Note: the PDK is modified. The flow below ran on ASAP7 with modified .lib files, in which the cells' delays, pin capacitances and power were randomly rescaled. The results are therefore not those of the original ASAP7. The other PDK files (.lef, .gds, wire RC) are unchanged.

`config.mk`:
```
export PLATFORM = asap7
export DESIGN_NAME = gate_truth_sequencer
export DESIGN_NICKNAME = d
export VERILOG_FILES = /design/src/rtl/gate_seq_pkg.sv /design/src/rtl/dwell_timer.sv /design/src/rtl/gate_truth_sequencer.sv
export SDC_FILE = /design/constraint.sdc
export NUM_CORES = 1
export LEC_CHECK = 0
export BUFFER_PORTS_ARGS = -buffer_cell BUFx2_ASAP7_75t_R
export CAP_MARGIN = 15
export CORE_UTILIZATION = 50
export CORNER = TC
export DETAILED_ROUTE_END_ITERATION = 6
export PLACE_DENSITY = 0.7
export SLEW_MARGIN = 20
export SYNTH_ARGS = -nofsm -noshare
export SYNTH_HDL_FRONTEND = slang
export SYNTH_SLANG_ARGS = --single-unit
export TC_NLDM_LIB_FILES = /design/modified/asap7sc7p5t_AO_RVT_TT_nldm_211120.lib /design/modified/asap7sc7p5t_INVBUF_RVT_TT_nldm_220122.lib /design/modified/asap7sc7p5t_OA_RVT_TT_nldm_211120.lib /design/modified/asap7sc7p5t_SIMPLE_RVT_TT_nldm_211120.lib /design/modified/asap7sc7p5t_SEQ_RVT_TT_nldm_220123.lib
export TNS_END_PERCENT = 5
```
`constraint.sdc`:
```
# times in ps, capacitances in fF
create_clock -name clk -period 1146 [get_ports clk]
set_clock_uncertainty 5 [all_clocks]
set_input_delay 229.2 -clock clk [delete_from_list [all_inputs] [get_ports clk]]
set_output_delay 229.2 -clock clk [all_outputs]
set_load 2 [all_outputs]
```
`src/rtl/gate_seq_pkg.sv`:
```
// Shared definitions for the gate truth-table sequencer: gate codes, FSM states and the
// reference truth function used when judging the gate under test.
package gate_seq_pkg;

  localparam logic [2:0] GATE_AND         = 3'd0;
  localparam logic [2:0] GATE_OR          = 3'd1;
  localparam logic [2:0] GATE_NAND        = 3'd2;
  localparam logic [2:0] GATE_NOR         = 3'd3;
  localparam logic [2:0] GATE_XOR         = 3'd4;
  localparam logic [2:0] GATE_XNOR        = 3'd5;
  localparam logic [2:0] GATE_INVALID_MIN = 3'd6;

  typedef enum logic [1:0] {
    StIdle  = 2'd0,
    StDrive = 2'd1,
    StDone  = 2'd2
  } state_e;

  function automatic logic expected_out(input logic [2:0] sel, input logic a, input logic b);
    logic r;
    case (sel)
      GATE_AND:  r = a & b;
      GATE_OR:   r = a | b;
      GATE_NAND: r = ~(a & b);
      GATE_NOR:  r = ~(a | b);
      GATE_XOR:  r = a ^ b;
      GATE_XNOR: r = ~(a ^ b);
      default:   r = 1'b0;
    endcase
    return r;
  endfunction

endpackage

```
`src/rtl/dwell_timer.sv`:
```
// Dwell counter: counts 0..TICK_DIV-1 while enabled, wraps, and flags the final cycle.
module dwell_timer #(
  parameter int unsigned TICK_DIV = 100_000_000
) (
  input  logic clk,
  input  logic rst_n,
  input  logic clear,
  input  logic enable,
  output logic last
);

  localparam int unsigned CntW = (TICK_DIV > 1) ? $clog2(TICK_DIV) : 1;
  localparam logic [CntW-1:0] CntMax = CntW'(TICK_DIV - 1);

  logic [CntW-1:0] cnt_q, cnt_d;

  assign last = (cnt_q == CntMax);

  always_comb begin
    cnt_d = cnt_q;
    if (clear) begin
      cnt_d = '0;
    end else if (enable) begin
      cnt_d = last ? '0 : cnt_q + CntW'(1);
    end
  end

  always_ff @(posedge clk or negedge rst_n) begin
    if (!rst_n) begin
      cnt_q <= '0;
    end else begin
      cnt_q <= cnt_d;
    end
  end

endmodule

```
`src/rtl/gate_truth_sequencer.sv`:
```
// Walks a 2-input gate through all four input combinations and records mismatches.
// Define GATE_SEQ_AUTO_REPEAT_EN to restart runs back-to-back while start is held.
module gate_truth_sequencer
  import gate_seq_pkg::*;
#(
  parameter int unsigned TICK_DIV = 100_000_000
) (
  input  logic       clk,
  input  logic       rst_n,
  input  logic       start,
  input  logic [2:0] gate_sel,
  input  logic       gate_out,
  output logic       in_a,
  output logic       in_b,
  output logic [1:0] step,
  output logic       busy,
  output logic       done,
  output logic       pass,
  output logic [3:0] fail_mask
);

  state_e     state_q, state_d;
  logic [2:0] sel_q, sel_d;
  logic [1:0] step_q, step_d;
  logic [1:0] in_q, in_d;
  logic [3:0] acc_q, acc_d, acc_upd;
  logic [3:0] fail_q, fail_d;
  logic       pass_q, pass_d;
  logic       busy_q, busy_d;
  logic       done_q, done_d;
  logic       start_q;
  logic       start_rise, mismatch, sel_valid;
  logic       tmr_clear, tmr_en, tmr_last;

  dwell_timer #(
    .TICK_DIV(TICK_DIV)
  ) u_dwell_timer (
    .clk   (clk),
    .rst_n (rst_n),
    .clear (tmr_clear),
    .enable(tmr_en),
    .last  (tmr_last)
  );

  assign start_rise = start & ~start_q;
  assign sel_valid  = (sel_q < GATE_INVALID_MIN);
  assign mismatch   = (gate_out != expected_out(sel_q, step_q[1], step_q[0]));

  always_comb begin
    state_d   = state_q;
    sel_d     = sel_q;
    step_d    = step_q;
    acc_d     = acc_q;
    fail_d    = fail_q;
    pass_d    = pass_q;
    busy_d    = busy_q;
`ifdef GATE_SEQ_AUTO_REPEAT_EN
    done_d    = 1'b0;
`else
    done_d    = done_q;
`endif
    tmr_clear = 1'b0;
    tmr_en    = 1'b0;
    acc_upd   = acc_q;
    acc_upd[step_q] = acc_q[step_q] | mismatch;

    unique case (state_q)
      StIdle, StDone: begin
        if (start_rise) begin
          sel_d     = gate_sel;
          step_d    = 2'd0;
          acc_d     = 4'h0;
          tmr_clear = 1'b1;
          busy_d    = 1'b1;
          done_d    = 1'b0;
          state_d   = StDrive;
        end
      end
      StDrive: begin
        if (!sel_valid) begin
          fail_d  = 4'hF;
          pass_d  = 1'b0;
          done_d  = 1'b1;
          busy_d  = 1'b0;
          state_d = StDone;
        end else begin
          tmr_en = 1'b1;
          if (tmr_last) begin
            acc_d = acc_upd;
            if (step_q == 2'd3) begin
              fail_d = acc_upd;
              pass_d = (acc_upd == 4'h0);
              done_d = 1'b1;
`ifdef GATE_SEQ_AUTO_REPEAT_EN
              if (start) begin
                // Timer has wrapped to 0 already; just rewind the run.
                step_d = 2'd0;
                acc_d  = 4'h0;
              end else begin
                busy_d  = 1'b0;
                state_d = StDone;
              end
`else
              busy_d  = 1'b0;
              state_d = StDone;
`endif
            end else begin
              step_d = step_q + 2'd1;
            end
          end
        end
      end
      default: state_d = StIdle;
    endcase

    // Registered gate inputs track the step the next cycle will dwell on.
    in_d = (state_d == StDrive) ? step_d : 2'b00;
  end

  always_ff @(posedge clk or negedge rst_n) begin
    if (!rst_n) begin
      state_q <= StIdle;
      sel_q   <= 3'd0;
      step_q  <= 2'd0;
      in_q    <= 2'b00;
      acc_q   <= 4'h0;
      fail_q  <= 4'h0;
      pass_q  <= 1'b0;
      busy_q  <= 1'b0;
      done_q  <= 1'b0;
      start_q <= 1'b0;
    end else begin
      state_q <= state_d;
      sel_q   <= sel_d;
      step_q  <= step_d;
      in_q    <= in_d;
      acc_q   <= acc_d;
      fail_q  <= fail_d;
      pass_q  <= pass_d;
      busy_q  <= busy_d;
      done_q  <= done_d;
      start_q <= start;
    end
  end

  assign in_a      = in_q[1];
  assign in_b      = in_q[0];
  assign step      = step_q;
  assign busy      = busy_q;
  assign done      = done_q;
  assign pass      = pass_q;
  assign fail_mask = fail_q;

endmodule
```
`asap7_excerpts/config.mk`:
```
# Some lines of asap7/config.mk
# A value set with ?= is a default, which the design's own settings replace.
export DONT_USE_CELLS          = *x1p*_ASAP7* *xp*_ASAP7*
export DONT_USE_CELLS          += SDF* ICG*
export PLACE_DENSITY ?= 0.60
export MIN_ROUTING_LAYER       ?= M2
export MIN_CLK_ROUTING_LAYER   ?= M4
export MAX_ROUTING_LAYER       ?= M7
```
`asap7_excerpts/tech.lef`:
```
# Some lines of asap7/lef/asap7_tech_1x_201209.lef
LAYER M2
  TYPE ROUTING ;
  DIRECTION HORIZONTAL ;
  WIDTH 0.018 ;
  PITCH 0.045 0.036 ;
END M2
LAYER M3
  TYPE ROUTING ;
  DIRECTION VERTICAL ;
  PITCH 0.036 ;
  WIDTH 0.018 ;
END M3
LAYER M4
  TYPE ROUTING ;
  DIRECTION HORIZONTAL ;
  PITCH 0.048 ;
  WIDTH 0.024 ;
END M4
LAYER M5
  TYPE ROUTING ;
  DIRECTION VERTICAL ;
  PITCH 0.048 ;
  WIDTH 0.024 ;
END M5
LAYER M6
  TYPE ROUTING ;
  DIRECTION HORIZONTAL ;
  PITCH 0.064 ;
  WIDTH 0.032 ;
END M6
LAYER M7
  TYPE ROUTING ;
  DIRECTION VERTICAL ;
  PITCH 0.064 ;
  WIDTH 0.032 ;
  TYPE ROUTING ;
  DIRECTION VERTICAL ;
END M7
# Some lines of asap7/lef/asap7sc7p5t_28_R_1x_220121a.lef
SITE asap7sc7p5t
  CLASS CORE ;
  SIZE 0.054 BY 0.270 ;
END asap7sc7p5t
```
`asap7_excerpts/setRC.tcl`:
```
# Some lines of asap7/setRC.tcl
# kohm/um and fF/um, for estimates until the routed wires are extracted.
set_layer_rc -layer M2 -resistance 4.62311E-02 -capacitance 1.84542E-01
set_layer_rc -layer M3 -resistance 3.63251E-02 -capacitance 1.53955E-01
set_layer_rc -layer M4 -resistance 2.03083E-02 -capacitance 1.89434E-01
set_layer_rc -layer M5 -resistance 1.93005E-02 -capacitance 1.71593E-01
set_layer_rc -layer M6 -resistance 1.18619E-02 -capacitance 1.76146E-01
set_layer_rc -layer M7 -resistance 1.25311E-02 -capacitance 1.47030E-01
set_wire_rc -signal -resistance 3.23151E-02 -capacitance 1.73323E-01
set_wire_rc -clock -resistance 5.13971E-02 -capacitance 1.44549E-01
```
`asap7_excerpts/modified/cells.lib`:
```
/* modified .lib: these are not the original PDK's values */
/* An excerpt, not the whole library; the values are the modified ones that the flow read. It holds,
   for a selection of cell families, the type with the most total area after synthesis of the first
   run. It also covers part of the worst setup path after synthesis of the first run. Delay tables
   are given for some arcs of that path, cut to the rows and columns near its slews and loads. Where
   several tables fit an arc's edges, the slowest sets its delay; tables that set no delay on this
   path are left out. The other tables are samples, cut to their first index points. All files have
   the units and conditions of the first. Everything else is left out. */
/* /design/modified/asap7sc7p5t_AO_RVT_TT_nldm_211120.lib (modified) */
library (asap7sc7p5t_AO_RVT_TT_nldm_211120) {
  delay_model : table_lookup;
  capacitive_load_unit (1,ff);
  leakage_power_unit : "1pW";
  time_unit : "1ps";
  voltage_unit : "1V";
  nom_voltage : 0.7;
  lu_table_template (delay_template_7x7_x1) {
    variable_1 : input_net_transition;
    variable_2 : total_output_net_capacitance;
  }
  power_lut_template (power_template_7x7_x1) {
    variable_1 : input_transition_time;
    variable_2 : total_output_net_capacitance;
  }
  cell (AO21x1_ASAP7_75t_R) {
    area : 0.08748;
    leakage_power () {
      value : 231.746;
    }
    pin (Y) {
      direction : output;
      function : "(A1 * A2) + (B)";
      internal_power () {
        related_pin : "B";
        when : "(!A1 * !A2)";
        rise_power (power_template_7x7_x1) {
          index_1 ("5, 10");
          index_2 ("0.72, 1.44, 2.88");
          values ( \
            "0.163737, 0.170304, 0.175681", \
            "0.156997, 0.163194, 0.168768" \
          );
        }
      }
    }
    pin (A1) {
      direction : input;
      capacitance : 0.66167;
    }
    pin (A2) {
      direction : input;
      capacitance : 0.678324;
    }
    pin (B) {
      direction : input;
      capacitance : 0.679177;
    }
  }
  cell (AO21x2_ASAP7_75t_R) {
    area : 0.10206;
    pin (Y) {
      direction : output;
      function : "(A1 * A2) + (B)";
      timing () {
        related_pin : "B";
        timing_sense : positive_unate;
        timing_type : combinational;
        when : "(!A1 * A2)";
        cell_rise (delay_template_7x7_x1) {
          index_1 ("5, 10, 20");
          index_2 ("1.44, 2.88");
          values ( \
            "17.6651, 21.3699", \
            "19.7156, 23.4382", \
            "23.3828, 27.0756" \
          );
        }
      }
    }
    pin (A1) {
      direction : input;
      capacitance : 0.662043;
    }
    pin (A2) {
      direction : input;
      capacitance : 0.680442;
    }
    pin (B) {
      direction : input;
      capacitance : 0.681211;
    }
  }
}
/* /design/modified/asap7sc7p5t_INVBUF_RVT_TT_nldm_220122.lib (modified) */
library (asap7sc7p5t_INVBUF_RVT_TT_nldm_211120) {
  lu_table_template (delay_template_7x7_x1) {
    variable_1 : input_net_transition;
    variable_2 : total_output_net_capacitance;
  }
  cell (BUFx2_ASAP7_75t_R) {
    area : 0.0729;
    leakage_power () {
      value : 249.66;
    }
    pin (Y) {
      direction : output;
      function : "A";
    }
    pin (A) {
      direction : input;
      capacitance : 0.448794;
    }
  }
  cell (BUFx6f_ASAP7_75t_R) {
    area : 0.1458;
    pin (Y) {
      direction : output;
      function : "A";
      timing () {
        related_pin : "A";
        timing_sense : positive_unate;
        timing_type : combinational;
        cell_fall (delay_template_7x7_x1) {
          index_1 ("10, 20, 40");
          index_2 ("5.76, 11.52, 23.04");
          values ( \
            "27.7113, 32.948, 42.2909", \
            "32.6357, 37.8729, 47.1936", \
            "41.1472, 46.5664, 55.9635" \
          );
        }
      }
    }
    pin (A) {
      direction : input;
      capacitance : 1.01041;
    }
  }
  cell (INVx1_ASAP7_75t_R) {
    area : 0.04374;
    leakage_power () {
      value : 94.6438;
    }
    pin (Y) {
      direction : output;
      function : "!A";
      timing () {
        related_pin : "A";
        timing_sense : negative_unate;
        timing_type : combinational;
        cell_rise (delay_template_7x7_x1) {
          index_1 ("10, 20, 40");
          index_2 ("0.72, 1.44");
          values ( \
            "13.484, 18.0046", \
            "17.9695, 23.6663", \
            "24.3193, 32.0828" \
          );
        }
      }
    }
    pin (A) {
      direction : input;
      capacitance : 0.669522;
    }
  }
}
/* /design/modified/asap7sc7p5t_OA_RVT_TT_nldm_211120.lib (modified) */
library (asap7sc7p5t_OA_RVT_TT_nldm_211120) {
  lu_table_template (delay_template_7x7_x1) {
    variable_1 : input_net_transition;
    variable_2 : total_output_net_capacitance;
  }
  cell (OAI21x1_ASAP7_75t_R) {
    area : 0.11664;
    leakage_power () {
      value : 233.942;
    }
    pin (Y) {
      direction : output;
      function : "(!A1 * !A2) + (!B)";
      timing () {
        related_pin : "A1";
        timing_sense : negative_unate;
        timing_type : combinational;
        cell_rise (delay_template_7x7_x1) {
          index_1 ("5, 10");
          index_2 ("0.72, 1.44, 2.88");
          values ( \
            "12.3979, 15.8177, 22.6046", \
            "14.2183, 17.6724, 24.5022" \
          );
        }
      }
    }
    pin (A1) {
      direction : input;
      capacitance : 1.36825;
    }
    pin (A2) {
      direction : input;
      capacitance : 1.17157;
    }
    pin (B) {
      direction : input;
      capacitance : 1.53835;
    }
  }
}
/* /design/modified/asap7sc7p5t_SIMPLE_RVT_TT_nldm_211120.lib (modified) */
library (asap7sc7p5t_SIMPLE_RVT_TT_nldm_211120) {
  lu_table_template (delay_template_7x7_x1) {
    variable_1 : input_net_transition;
    variable_2 : total_output_net_capacitance;
  }
  power_lut_template (power_template_7x7_x1) {
    variable_1 : input_transition_time;
    variable_2 : total_output_net_capacitance;
  }
  cell (AND2x2_ASAP7_75t_R) {
    area : 0.08748;
    leakage_power () {
      value : 148.288;
    }
    pin (Y) {
      direction : output;
      function : "(A * B)";
      internal_power () {
        related_pin : "B";
        rise_power (power_template_7x7_x1) {
          index_1 ("5, 10");
          index_2 ("1.44, 2.88, 5.76");
          values ( \
            "0.276653, 0.289178, 0.302003", \
            "0.27131, 0.283697, 0.296816" \
          );
        }
      }
    }
    pin (A) {
      direction : input;
      capacitance : 0.531659;
    }
    pin (B) {
      direction : input;
      capacitance : 0.578954;
    }
  }
  cell (AND3x1_ASAP7_75t_R) {
    area : 0.08748;
    pin (Y) {
      direction : output;
      function : "(A * B * C)";
      timing () {
        related_pin : "C";
        timing_sense : positive_unate;
        timing_type : combinational;
        cell_rise (delay_template_7x7_x1) {
          index_1 ("20, 40");
          index_2 ("0.72, 1.44");
          values ( \
            "34.6276, 39.5918", \
            "38.4871, 43.5732" \
          );
        }
      }
    }
    pin (A) {
      direction : input;
      capacitance : 0.648731;
    }
    pin (B) {
      direction : input;
      capacitance : 0.608317;
    }
    pin (C) {
      direction : input;
      capacitance : 0.607519;
    }
  }
  cell (MAJx2_ASAP7_75t_R) {
    area : 0.13122;
    leakage_power () {
      value : 192.708;
    }
    pin (Y) {
      direction : output;
      function : "(A * B) + (A * C) + (B * C)";
      timing () {
        related_pin : "A";
        timing_sense : positive_unate;
        timing_type : combinational;
        cell_rise (delay_template_7x7_x1) {
          index_1 ("5, 10");
          index_2 ("1.44, 2.88");
          values ( \
            "19.6258, 23.1084", \
            "20.9618, 24.4374" \
          );
        }
      }
    }
    pin (A) {
      direction : input;
      capacitance : 0.53188;
    }
    pin (B) {
      direction : input;
      capacitance : 1.00366;
    }
    pin (C) {
      direction : input;
      capacitance : 0.853519;
    }
  }
  cell (NAND2x1_ASAP7_75t_R) {
    area : 0.08748;
    leakage_power () {
      value : 156.013;
    }
    pin (Y) {
      direction : output;
      function : "(!A) + (!B)";
      timing () {
        related_pin : "A";
        timing_sense : negative_unate;
        timing_type : combinational;
        cell_rise (delay_template_7x7_x1) {
          index_1 ("5, 10, 20");
          index_2 ("0.72, 1.44");
          values ( \
            "10.896, 14.0084", \
            "12.6971, 15.9117", \
            "16.5382, 19.6922" \
          );
        }
      }
    }
    pin (A) {
      direction : input;
      capacitance : 0.970379;
    }
    pin (B) {
      direction : input;
      capacitance : 0.970524;
    }
  }
  cell (NOR2x1_ASAP7_75t_R) {
    area : 0.08748;
    leakage_power () {
      value : 106.682;
    }
    pin (Y) {
      direction : output;
      function : "(!A * !B)";
      timing () {
        related_pin : "A";
        timing_sense : negative_unate;
        timing_type : combinational;
        cell_rise (delay_template_7x7_x1) {
          index_1 ("5, 10");
          index_2 ("0.72, 1.44, 2.88");
          values ( \
            "15.7635, 20.5287, 29.9164", \
            "18.3173, 23.1201, 32.5566" \
          );
        }
      }
    }
    pin (A) {
      direction : input;
      capacitance : 1.21165;
    }
    pin (B) {
      direction : input;
      capacitance : 1.23079;
    }
  }
  cell (OR3x1_ASAP7_75t_R) {
    area : 0.08748;
    leakage_power () {
      value : 161.022;
    }
    pin (Y) {
      direction : output;
      function : "(A) + (B) + (C)";
    }
    pin (A) {
      direction : input;
      capacitance : 0.627;
    }
    pin (B) {
      direction : input;
      capacitance : 0.586246;
    }
    pin (C) {
      direction : input;
      capacitance : 0.586549;
    }
  }
  cell (OR5x1_ASAP7_75t_R) {
    area : 0.11664;
    pin (Y) {
      direction : output;
      function : "(A) + (B) + (C) + (D) + (E)";
      timing () {
        related_pin : "E";
        timing_sense : positive_unate;
        timing_type : combinational;
        cell_fall (delay_template_7x7_x1) {
          index_1 ("20, 40");
          index_2 ("0.72, 1.44, 2.88");
          values ( \
            "80.3686, 87.8819, 99.9665", \
            "85.7314, 93.2674, 105.335" \
          );
        }
      }
    }
    pin (A) {
      direction : input;
      capacitance : 0.547661;
    }
    pin (B) {
      direction : input;
      capacitance : 0.497847;
    }
    pin (C) {
      direction : input;
      capacitance : 0.496086;
    }
    pin (D) {
      direction : input;
      capacitance : 0.496754;
    }
    pin (E) {
      direction : input;
      capacitance : 0.536301;
    }
  }
  cell (TIEHIx1_ASAP7_75t_R) {
    area : 0.04374;
    leakage_power () {
      value : 0.990821;
    }
    pin (H) {
      direction : output;
      function : "1";
    }
  }
  cell (XOR2x2_ASAP7_75t_R) {
    area : 0.16038;
    leakage_power () {
      value : 246.474;
    }
    pin (Y) {
      direction : output;
      function : "(A * !B) + (!A * B)";
      timing () {
        related_pin : "A";
        timing_sense : positive_unate;
        timing_type : combinational;
        when : "!B";
        cell_rise (delay_template_7x7_x1) {
          index_1 ("5, 10, 20");
          index_2 ("1.44, 2.88");
          values ( \
            "20.6056, 24.1002", \
            "21.6847, 25.1769", \
            "23.6855, 27.1614" \
          );
        }
      }
    }
    pin (A) {
      direction : input;
      capacitance : 0.745878;
    }
    pin (B) {
      direction : input;
      capacitance : 0.787345;
    }
  }
}
/* /design/modified/asap7sc7p5t_SEQ_RVT_TT_nldm_220123.lib (modified) */
library (asap7sc7p5t_SEQ_RVT_TT_nldm_220123) {
  lu_table_template (delay_template_7x7) {
    variable_1 : input_net_transition;
    variable_2 : total_output_net_capacitance;
  }
  power_lut_template (passive_power_template_7x1) {
    variable_1 : input_transition_time;
  }
  cell (DFFASRHQNx1_ASAP7_75t_R) {
    area : 0.37908;
    leakage_power () {
      value : 363.579;
    }
    pin (QN) {
      direction : output;
      function : "IQN";
      timing () {
        related_pin : "CLK";
        timing_sense : non_unate;
        timing_type : rising_edge;
        cell_fall (delay_template_7x7) {
          index_1 ("5, 10, 20");
          index_2 ("2.88, 5.76");
          values ( \
            "77.9707, 93.5485", \
            "79.9767, 95.5544", \
            "83.8752, 99.4557" \
          );
        }
      }
    }
    pin (CLK) {
      direction : input;
      capacitance : 0.379577;
      internal_power () {
        when : "(!D * !RESETN * !SETN * !QN)";
        rise_power (passive_power_template_7x1) {
          index_1 ("5, 10");
          values ( \
            "0.229632, 0.227133" \
          );
        }
      }
    }
    pin (D) {
      direction : input;
      capacitance : 0.460577;
    }
    pin (RESETN) {
      direction : input;
      capacitance : 0.606628;
    }
    pin (SETN) {
      direction : input;
      capacitance : 0.885149;
    }
    ff (IQN,IQNN) {
      clear : "!SETN";
      clocked_on : "CLK";
      next_state : "!D";
      preset : "!RESETN";
    }
  }
}
```
# results with the modified .lib
Cells and area after synthesis of the first run, for the excerpt's cell types
instances and area
  cell type         count  total area (um^2)
  DFFASRHQNx1       48     18.196
  AO21x1            24     2.100
  AND2x2            19     1.662
  NAND2x1           17     1.487
  AND3x1            16     1.400
  OAI21x1           11     1.283
  XOR2x2            8      1.283
  INVx1             28     1.225
  BUFx2             16     1.166
  OR3x1             13     1.137
  NOR2x1            12     1.050
  OR5x1             7      0.816
  MAJx2             2      0.262
  BUFx6f            1      0.146
  AO21x2            1      0.102
  TIEHIx1           1      0.044
  other types (13)  58     6.357
  all cells         282    39.716

Slew, load and delay along the worst setup path after synthesis of the first run
OpenSTA, ideal clock, no wires.

launch
  kind = register to register
  launch clock arrival = 0.0 ps

arcs
  cell type    timing arc  edge in and out  slew at the input (ps)  fanout  load capacitance (fF)  arc delay (ps)
  DFFASRHQNx1  CLK->QN     rise->fall       0.0                     4       3.35                   78.5
  OR4x1        A->Y        fall->fall       47.7                    3       2.32                   83.6
  OR2x2        B->Y        fall->fall       42.3                    4       2.20                   59.1
  OR5x1        C->Y        fall->fall       24.2                    1       1.01                   81.0
  BUFx6f       A->Y        fall->fall       31.2                    8       5.86                   37.5
  OR3x2        C->Y        fall->fall       16.7                    5       3.71                   72.3
  OR5x1        E->Y        fall->fall       37.6                    2       1.35                   91.7
  INVx1        A->Y        fall->rise       35.5                    1       0.61                   21.7
  AND3x1       C->Y        rise->rise       23.9                    1       0.67                   35.1
  AO21x2       B->Y        rise->rise       18.6                    1       0.46                   20.4

end of the path
  data arrival time = 580.8 ps
  required time = 1119.0 ps
  setup slack = 538.2 ps

# results with the modified .lib
==> results of run 1 <==
==> area by class of cell <==
| cell class | count | area, sq um | share of cell area (%) |
|---|---|---|---|
| tie | 48 | 2.10 | 4.69 |
| clock buffer | 7 | 0.612 | 1.37 |
| tap | 64 | 1.87 | 4.17 |
| sequential | 48 | 18.2 | 40.7 |
| multi-input combinational | 188 | 18.9 | 42.3 |
| clock inverter | 1 | 0.0729 | 0.163 |
| timing repair buffer | 19 | 1.74 | 3.88 |
| inverter | 28 | 1.22 | 2.74 |
==> cells by family after synthesis <==
logic type	synth area share [%]
AOI/OAI and AO/OA	15.9
xor gates and xnor gates	4.04
adders and majority gates	0.661
buffers and inverters	6.39
DFF	45.8
other	0.110
and+or+nand+nor	27.1
==> worst paths after layout <==
path / slack (ps) / end / from / cells after the start
max in group asynchronous: 898 / u_dwell_timer.cnt_q[1]$_DFFE_PN0P_ / rst_n / 2
min: 63 / fail_mask[2]$_DFFE_PN0P_ / fail_mask[2]$_DFFE_PN0P_ / 1
max: 484 / u_dwell_timer.cnt_q[26]$_DFFE_PN0P_ / u_dwell_timer.cnt_q[3]$_DFFE_PN0P_ / 8
min reg2reg: 63 / fail_mask[2]$_DFFE_PN0P_ / fail_mask[2]$_DFFE_PN0P_ / 1
max reg2reg: 484 / u_dwell_timer.cnt_q[26]$_DFFE_PN0P_ / u_dwell_timer.cnt_q[3]$_DFFE_PN0P_ / 8
min in group asynchronous: 146 / u_dwell_timer.cnt_q[5]$_DFFE_PN0P_ / rst_n / 1
==> routing by layer <==
layer / GRT usage [%] / vias to the layer above / part of all wire [%]
M6: 0 / 0 / 0
M1: - / 1033 / -
M7: 0 / - / 0
M4: 1.97 / 15 / 7.4
M3: 13.6 / 141 / 50
M2: 16.2 / 1492 / 41
M5: 1.70 / 0 / 2.2
==> power by group <==
group / internal, W / switching, W
Combinational: 0.0000338 / 0.0000331
Clock: 0.0000108 / 0.0000131
Sequential: 0.0000388 / 0.00000837
Total: 0.0000834 / 0.0000546
==> stage by stage <==
stage	std cells	utilization (%)	setup slack [ps]	total power [W]	hold slack, ps
2_1_floorplan	329	-	538	0.000108	62.2
3_3_place_gp	393	56.9	473	0.000114	64.4
3_5_place_dp	393	56.9	466	0.000115	65.5
4_1_cts	401	57.8	485	0.000138	63.9
5_1_grt	403	58.5	470	0.000144	66.3
6_report	403	58.5	484	0.000138	62.9
==> layout by cell type (no fill, tap or decap), types with 12 or more instances in the layout <==
cell,netlist,routed
BUFx2,16,23
NOR2x1,12,12
AND3x1,16,16
DFFASRHQNx1,48,48
TIEHIx1,1,48
AO21x1,24,24
AND2x2,19,19
NAND2x1,17,17
INVx1,28,28
OR3x1,13,13
==> registers in the layout, indices dropped and copies added (netlist names), 2 cells and up <==
name	count
acc_q	4
state_q	2
in_q	2
sel_q	3
step	2
fail_mask	4
u_dwell_timer.cnt_q	27
==> worst reg2reg max path, delay by kind of cell (launching register included) <==
| kind | cells | stage delay, ps |
|---|---|---|
| AO/OA/AOI/OAI | 1 | 21 |
| buffers and inverters | 1 | 23 |
| flip-flops | 1 | 97 |
| AND/OR/NAND/NOR | 6 | 501 |
==> run metrics, run 1 <==
critical path type=reg -> reg; Vias=2681; P per Cell Area=3080 mW/mm^2; first-pass iteration count of the detailed router=4; n_diodes=0; first-pass GRT wire length=1090 microns; Slew HR=40.1%; Post-DRT Antenna Nets=0; Tmin final=662 ps; CTS Buf Count=5; cell area after synthesis=39.7 sq um; CTS tree=built; H-Tree Depth=2; CP startpoint kind=flop; biggest area consumer among synthesized cells=DFFASRHQNx1; vias in the first global route=2424; nets@finish=345; RSZ-0062 raised after global routing=false; Top FF cell, synth=DFFASRHQNx1; Seq cells post-synth=48; top post-synthesis cells by area=DFFASRHQNx1, AO21x1, AND2x2, NAND2x1, AND3x1; M3 WL post-DR=322 microns; Die X=10.9 microns; Slew Limit Fails=0; most frequent CP cell=OR5x1; Final period util=57.8%; Leak=46.2 nW; CP Cell Sequence=OR4x1, OR2x2, OR5x1, OR3x2, OR5x1, INVx1, AND3x1, AO21x2; Buf+Inv Stages, Crit Path=1; post-CTS resize count=0; final hold vios=0; setup violators final=0; commonest cells in the netlist=DFFASRHQNx1, INVx1, AO21x1; VDD IR max=0.000746 V; area share of the largest cell type after synthesis=45.8%; die footprint=119 sq um; sequential cell area fraction in the yosys report=45.8%; Synth cell types=29; Hold WC Path Type=reg -> reg; Peak Freq=1.51 GHz; Max clock buf depth=2; Area growth syn-to-layout=12.7%; root buffer cell=BUFx2; Detailed Route Iter0 Violations=92; Vias/cell=6.65; setup repair bufs after CTS=0; drt wl/cell=1.61 microns; Cells after Synth=282; total grt overflow=0; total track usage=6.83%; asr flop ratio synth=100%; post-route cell area=44.7 sq um; most common cell in the synthesized netlist=DFFASRHQNx1; Slew @ Worst Pin=192 ps; WP data arrival=716 ps; DP Wirelength=471 microns; Required @ worst endpoint=1200 ps; M2 WL=264 microns; Worst-Skew Late Latency=76 ps; Worst Setup End Kind=flop; IO Pins=18; synth warn=1; # DRC=0; slowest CP cell=OR5x1; Port Buffer Count=17; setup total negative slack=0 ps; CP max FO=8; Core Area=76.5 sq um; routed wl M4=48 microns; share of cells above drive strength 1=23.6%; largest net degree at the start of global routing=49; num rows=32; Starting Density=51.9%; gpl congestion=0.536; Die Ht=10.9 microns; Synth Area per Inst=0.141 sq um; post-placement cell area=43.6 sq um; CTS Hold Bufs=0; final WL=650 microns; CP top delay family=simple AND/OR/NAND/NOR gates; max-cap violations=0; CTS clk-pin slew, worst paths=53 ps; crit-path max cell delay=125 ps; Filler cells=441; clock tree sinks=48; status=completed
No activity file was read; power rests on OpenSTA's default activity.
==> inputs of run 2 (changes only) <==
Settings changed: PLACE_DENSITY 0.7 to 0.72.
Clock period 1146 ps to 605 ps, I/O delays scaled along.
# results with the modified .lib
==> run metrics, run 2 (synthesized netlist as in run 1, its figures left out) <==
status=completed; clock network power share=14.3% (-3.0 points); Vias=2755 (+2.8%); Die Ht=10.9 microns (unchanged); M3 WL post-DR=339 microns (+5.3%); Detailed Route Iter0 Violations=44 (-52%); CTS tree=built; final cell count without fillers=420 (+4.2%); most frequent CP cell=OR5x1; crit-path max cell delay=106 ps (-18 ps); Core Area=76.5 sq um (unchanged); total track usage=6.94% (+0.11 points); vias in the first global route=2375 (-2.0%); Hold Path Sink=start_q$_DFF_PN0_; hold_ws=35.3 ps (-27.5 ps); setup violators final=0 (unchanged); setup total negative slack=0 ps (unchanged); gpl congestion=0.546 (+1.8%); total grt overflow=0 (unchanged); first-pass iteration count of the detailed router=3 (-1); commonest non-fill, non-tap cells in the layout=DFFASRHQNx1, TIEHIx1, INVx1, AO21x1, BUFx2; final WL=667 microns (+2.6%); routed wl M4=53 microns (+10%); r2r startpoint=u_dwell_timer.cnt_q[4]$_DFFE_PN0P_; Leak=52.0 nW (+12%); critical path type=reg -> reg; CP startpoint kind=flop; Starting Density=51.9% (unchanged); DP Cell Count=405 (+3.1%); num rows=32 (unchanged); Worst Setup End Kind=flop; CTS clk-pin slew, worst paths=55 ps (+2 ps); CTS Buf Count=5 (unchanged); post-CTS resize count=0 (unchanged); hold depth=1 (unchanged); Area growth syn-to-layout=16.0%; FF-to-FF setup slack=10 ps (-474 ps); Filler cells=451 (+2.3%); CP top delay family=simple AND/OR/NAND/NOR gates; DP Wirelength=483 microns (+2.4%); Slew @ Worst Pin=136 ps (-55.9 ps); first-pass GRT wire length=1090 microns (+0.46%); Required @ worst endpoint=660 ps (-540 ps); Slew Limit Fails=0 (unchanged); drt wl/cell=1.59 microns (-1.5%); Largest register FFs=27 (unchanged); max-cap violations=0 (unchanged); H-Tree Depth=2 (unchanged); Sw Pwr=0.000105 W (+92%); Worst-Skew Late Latency=78 ps (+2 ps); hold path startpoint=start; Tmin final=595 ps (-66.5 ps); Port Buffer Count=17 (unchanged); Peak Freq=1.68 GHz (+11%); Final period util=98.4% (+41 points); share of power burned in registers=34.1% (about the same); IO Pins=18 (unchanged); VDD IR max=0.00162 V (+120%); Die X=10.9 microns (unchanged); R2R Path End=u_dwell_timer.cnt_q[26]$_DFFE_PN0P_; Post-DRT Antenna Nets=0 (unchanged); internal power=0.000153 W (+84%); CP max FO=5 (-3); M2 WL=259 microns (-1.9%); CTS Hold Bufs=0 (unchanged); Slew HR=57.6% (+17 points); Reg2Reg Depth=8 (unchanged); Vias/cell=6.56 (-1.4%); largest net degree at the start of global routing=49 (unchanged); slowest CP cell=OR5x1; Top Layer Used=M5; clock tree sinks=48 (unchanged); Buf+Inv Stages, Crit Path=1 (unchanged); P per Cell Area=5600 mW/mm^2 (+82%); n_diodes=0 (unchanged); die footprint=119 sq um (unchanged); post-layout util=60.2% (+1.8 points); share of cells above drive strength 1=27.2% (+3.6 points); Hold WC Path Type=in -> reg; Sw Ratio=40.6% (+1.1 points); Top reg by flops=u_dwell_timer.cnt_q; WP data arrival=650 ps (-65 ps); combinational share of power=51.6% (+3.1 points); final hold vios=0 (unchanged); # DRC=0 (unchanged); Multi-input gate area=18.9 sq um (unchanged); setup repair bufs after CTS=0 (unchanged); root buffer cell=BUFx2; Seq. cell area=18.2 sq um (unchanged); nets@finish=363 (+5.2%); Max clock buf depth=2 (unchanged); CP Cell Sequence=OR4x1, OR2x2, OR5x1, OR3x2, OR5x1, INVx1, AND3x1, AO21x2
run 2: changes by cell type in the layout (fill, tap and decap cells not counted), sizes merged:
cell	before	now
INV	29	30
BUF	26	42
run 2: layout make-up:
type                    instances  area share [%]
clock inverters                 2           0.253
inverters                      28            2.66
multi-input cells             188            41.1
clock buffers                   5           0.791
tie cells                      48            4.56
flip-flops and latches         48            39.5
repair buffers                 37            7.12
well taps                      64            4.05
run 2: layer usage:
layer	vias to the layer above	track usage, %
M6	0	0
M7	-	0
M2	1542	16.5
M3	128	13.8
M1	1068	-
M5	0	1.84
M4	17	1.74
run 2: metrics by stage:
stage / worst slack, ps / cell area, sq um / power, W
floorplan: 9.38 / 41.8 / 0.000204
global placement: 26.7 / 44.6 / 0.000221
detailed placement: 18.4 / 44.6 / 0.000222
CTS: 7.36 / 45.1 / 0.000258
global route: -3.59 / 46.1 / 0.000268
finish: 9.72 / 46.1 / 0.000258
run 2: worst max-delay path by stage:
stage                                        from                                   to  slack, ps  cells after the start
6_report       u_dwell_timer.cnt_q[4]$_DFFE_PN0P_  u_dwell_timer.cnt_q[26]$_DFFE_PN0P_         10                      8
5_1_grt        u_dwell_timer.cnt_q[4]$_DFFE_PN0P_  u_dwell_timer.cnt_q[26]$_DFFE_PN0P_         -4                      8
4_1_cts        u_dwell_timer.cnt_q[5]$_DFFE_PN0P_  u_dwell_timer.cnt_q[26]$_DFFE_PN0P_          7                      8
3_5_place_dp   u_dwell_timer.cnt_q[5]$_DFFE_PN0P_  u_dwell_timer.cnt_q[26]$_DFFE_PN0P_         18                      8
3_3_place_gp   u_dwell_timer.cnt_q[5]$_DFFE_PN0P_  u_dwell_timer.cnt_q[26]$_DFFE_PN0P_         27                      8
2_1_floorplan  u_dwell_timer.cnt_q[3]$_DFFE_PN0P_  u_dwell_timer.cnt_q[26]$_DFFE_PN0P_          9                      9
run 2: power groups by stage:
stage	registers, W	clock network [W]	logic [W]
after detailed placement	0.0000906	0	0.000132
after global routing	0.0000892	0.0000398	0.000139
after global placement	0.0000903	0	0.000131
after floorplan	0.0000884	0	0.000115
after CTS	0.0000882	0.0000378	0.000132
final	0.0000880	0.0000369	0.000133
==> inputs of run 3 (changes only) <==
Settings changed: BUFFER_PORTS_ARGS -buffer_cell BUFx2_ASAP7_75t_R to default, CORE_MARGIN from default to 1, CORE_UTILIZATION 50 to 40, DONT_BUFFER_PORTS from default to 1, PLACE_DENSITY 0.72 to default.
# results with the modified .lib
==> run metrics, run 3 (synthesized netlist as in run 1, its figures left out) <==
VDD IR max=0.00148 V (-9.1%); first-pass GRT wire length=1160 microns (+6.3%); clock network power share=21.1% (+6.8 points); max-cap violations=0 (unchanged); n_diodes=0 (unchanged); setup violators final=0 (unchanged); # DRC=0 (unchanged); clock tree sinks=48 (unchanged); Required @ worst endpoint=661 ps (about the same); routed wl M4=41 microns (-23%); share of power burned in registers=32.5% (-1.6 points); DP Wirelength=508 microns (+5.2%); Die Ht=12.0 microns (+9.6%); RSZ-0062 raised after global routing=false; Top reg by flops=u_dwell_timer.cnt_q; setup total negative slack=0 ps (unchanged); CP startpoint kind=flop; crit path from=u_dwell_timer.cnt_q[3]$_DFFE_PN0P_; critical path type=reg -> reg; status=completed; CTS tree=built; Core Area=96.6 sq um (+26%); largest net degree at the start of global routing=49 (unchanged); CTS clk-pin slew, worst paths=62 ps (+7 ps); final hold vios=0 (unchanged); post-route cell area=45.0 sq um (-2.3%); CP Cell Sequence=OR4x1, OR2x2, OR5x1, OR3x2, OR5x1, INVx1, AND3x1, AO21x2; final WL=707 microns (+6.0%); Max clock buf depth=2 (unchanged); die footprint=143 sq um (+20%); drt wl/cell=1.72 microns (+8.6%); Sw Ratio=39.3% (-1.3 points); root buffer cell=BUFx2; Vias=2687 (-2.5%); M3 WL post-DR=341 microns (+0.59%); post-placement cell area=43.8 sq um (-1.9%); combinational share of power=46.4% (-5.2 points); Port Buffer Count=0 (-17); gpl congestion=0.513 (-6.0%); slowest CP cell=OR5x1; Starting Density=41.1% (-11 points); H-Tree Depth=2 (unchanged); first-pass iteration count of the detailed router=3 (unchanged); share of cells above drive strength 1=23.4% (-3.9 points); CP max FO=5 (unchanged); total track usage=6.36% (-0.58 points); pre-CTS setup slack=20.0 ps (+1.61 ps); Area growth syn-to-layout=13.4%; nets@finish=344 (-5.2%); Slew @ Worst Pin=146 ps (+10.1 ps); Hold WC Path Type=in -> async; Die X=12.0 microns (+9.6%); Peak Freq=1.71 GHz (+1.8%); Worst Setup End Kind=flop; commonest non-fill, non-tap cells in the layout=DFFASRHQNx1, TIEHIx1, INVx1, AO21x1, AND2x2; Final WS setup=20.1 ps (+10.4 ps); most frequent CP cell=OR5x1; crit-path max cell delay=104 ps (-3 ps); Largest register FFs=27 (unchanged); Sw Pwr=0.000106 W (+1.4%); Filler cells=517 (+15%); P per Cell Area=6000 mW/mm^2 (+7.2%); Detailed Route Iter0 Violations=55 (+25%); Leak=48.6 nW (-6.6%); IO Pins=18 (unchanged); Worst-Skew Late Latency=80 ps (+2 ps); Slew Limit Fails=0 (unchanged); Slew HR=54.4% (-3.1 points); Final period util=96.7% (-1.7 points); r2r startpoint=u_dwell_timer.cnt_q[3]$_DFFE_PN0P_; Post-DRT Antenna Nets=0 (unchanged); CTS Buf Count=5 (unchanged); vias in the first global route=2382 (+0.29%); total grt overflow=0 (unchanged); Tmin final=585 ps (-10.4 ps); WP data arrival=641 ps (-9 ps); Vias/cell=6.55 (about the same); M2 WL=304 microns (+17%); internal power=0.000164 W (+7.0%); num rows=36 (+13%)
run 3: final cells by class:
type / instances / area, sq um / area share (%)
clock buffer: 7 / 0.773 / 1.72
clock inverter: 1 / 0.0875 / 0.194
inverter: 28 / 1.22 / 2.72
multi-input combinational: 188 / 18.9 / 42.1
sequential: 48 / 18.2 / 40.4
tap: 72 / 2.10 / 4.66
tie: 48 / 2.10 / 4.66
timing repair buffer: 18 / 1.62 / 3.59
run 3: power groups by stage:
stage | clock [W] | sequential [W] | combinational (W)
finish | 0.0000571 | 0.0000879 | 0.000125
global route | 0.0000606 | 0.0000892 | 0.000132
CTS | 0.0000580 | 0.0000880 | 0.000126
detailed placement | 0 | 0.0000903 | 0.000124
global placement | 0 | 0.0000900 | 0.000123
floorplan | 0 | 0.0000884 | 0.000115
run 3: repair_timing:
action                                 CTS  global route
hold buffers                             1             1
setup buffers                            0             2
endpoints found under the hold margin   48             1
setup endpoints to repair                0             1
run 3: metal layers:
layer / vias to the layer above / global-route usage (%) / share of wire [%]
M2: 1545 / 15.8 / 43
M6: 0 / 0 / 0
M4: 19 / 1.84 / 5.8
M3: 92 / 12.2 / 48
M1: 1031 / - / -
M7: - / 0 / 0
M5: 0 / 1.40 / 2.8
run 3: path summary, 6_finish.rpt:
path	to	slack [ps]	cells after the start
worst min-delay path	in_q[0]$_DFF_PN0_	31	1
max in group asynchronous	done$_DFFE_PN0P_	527	1
min in group clk	start_q$_DFF_PN0_	33	1
worst max-delay path	u_dwell_timer.cnt_q[26]$_DFFE_PN0P_	20	8
worst min register to register	fail_mask[2]$_DFFE_PN0P_	63	1
worst max register to register	u_dwell_timer.cnt_q[26]$_DFFE_PN0P_	20	8
run 3: metrics by stage:
| step | utilization, % | power [W] | std cells | hold slack (ps) |
|---|---|---|---|---|
| floorplan | - | 0.000204 | 329 | 62.2 |
| global placement | 45.3 | 0.000213 | 398 | 63.9 |
| detailed placement | 45.3 | 0.000214 | 398 | 64.4 |
| CTS | 46.4 | 0.000272 | 407 | 3.20 |
| global route | 46.6 | 0.000282 | 410 | 25.7 |
| finish | 46.6 | 0.000270 | 410 | 30.8 |
run 3: critical path, delay by kind of cell (launching register included):
kind | cells | cell delay [ps]
and+or+nand+nor | 6 | 435
buffers and inverters | 1 | 23
AOI/OAI and AO/OA | 1 | 21
DFF | 1 | 83
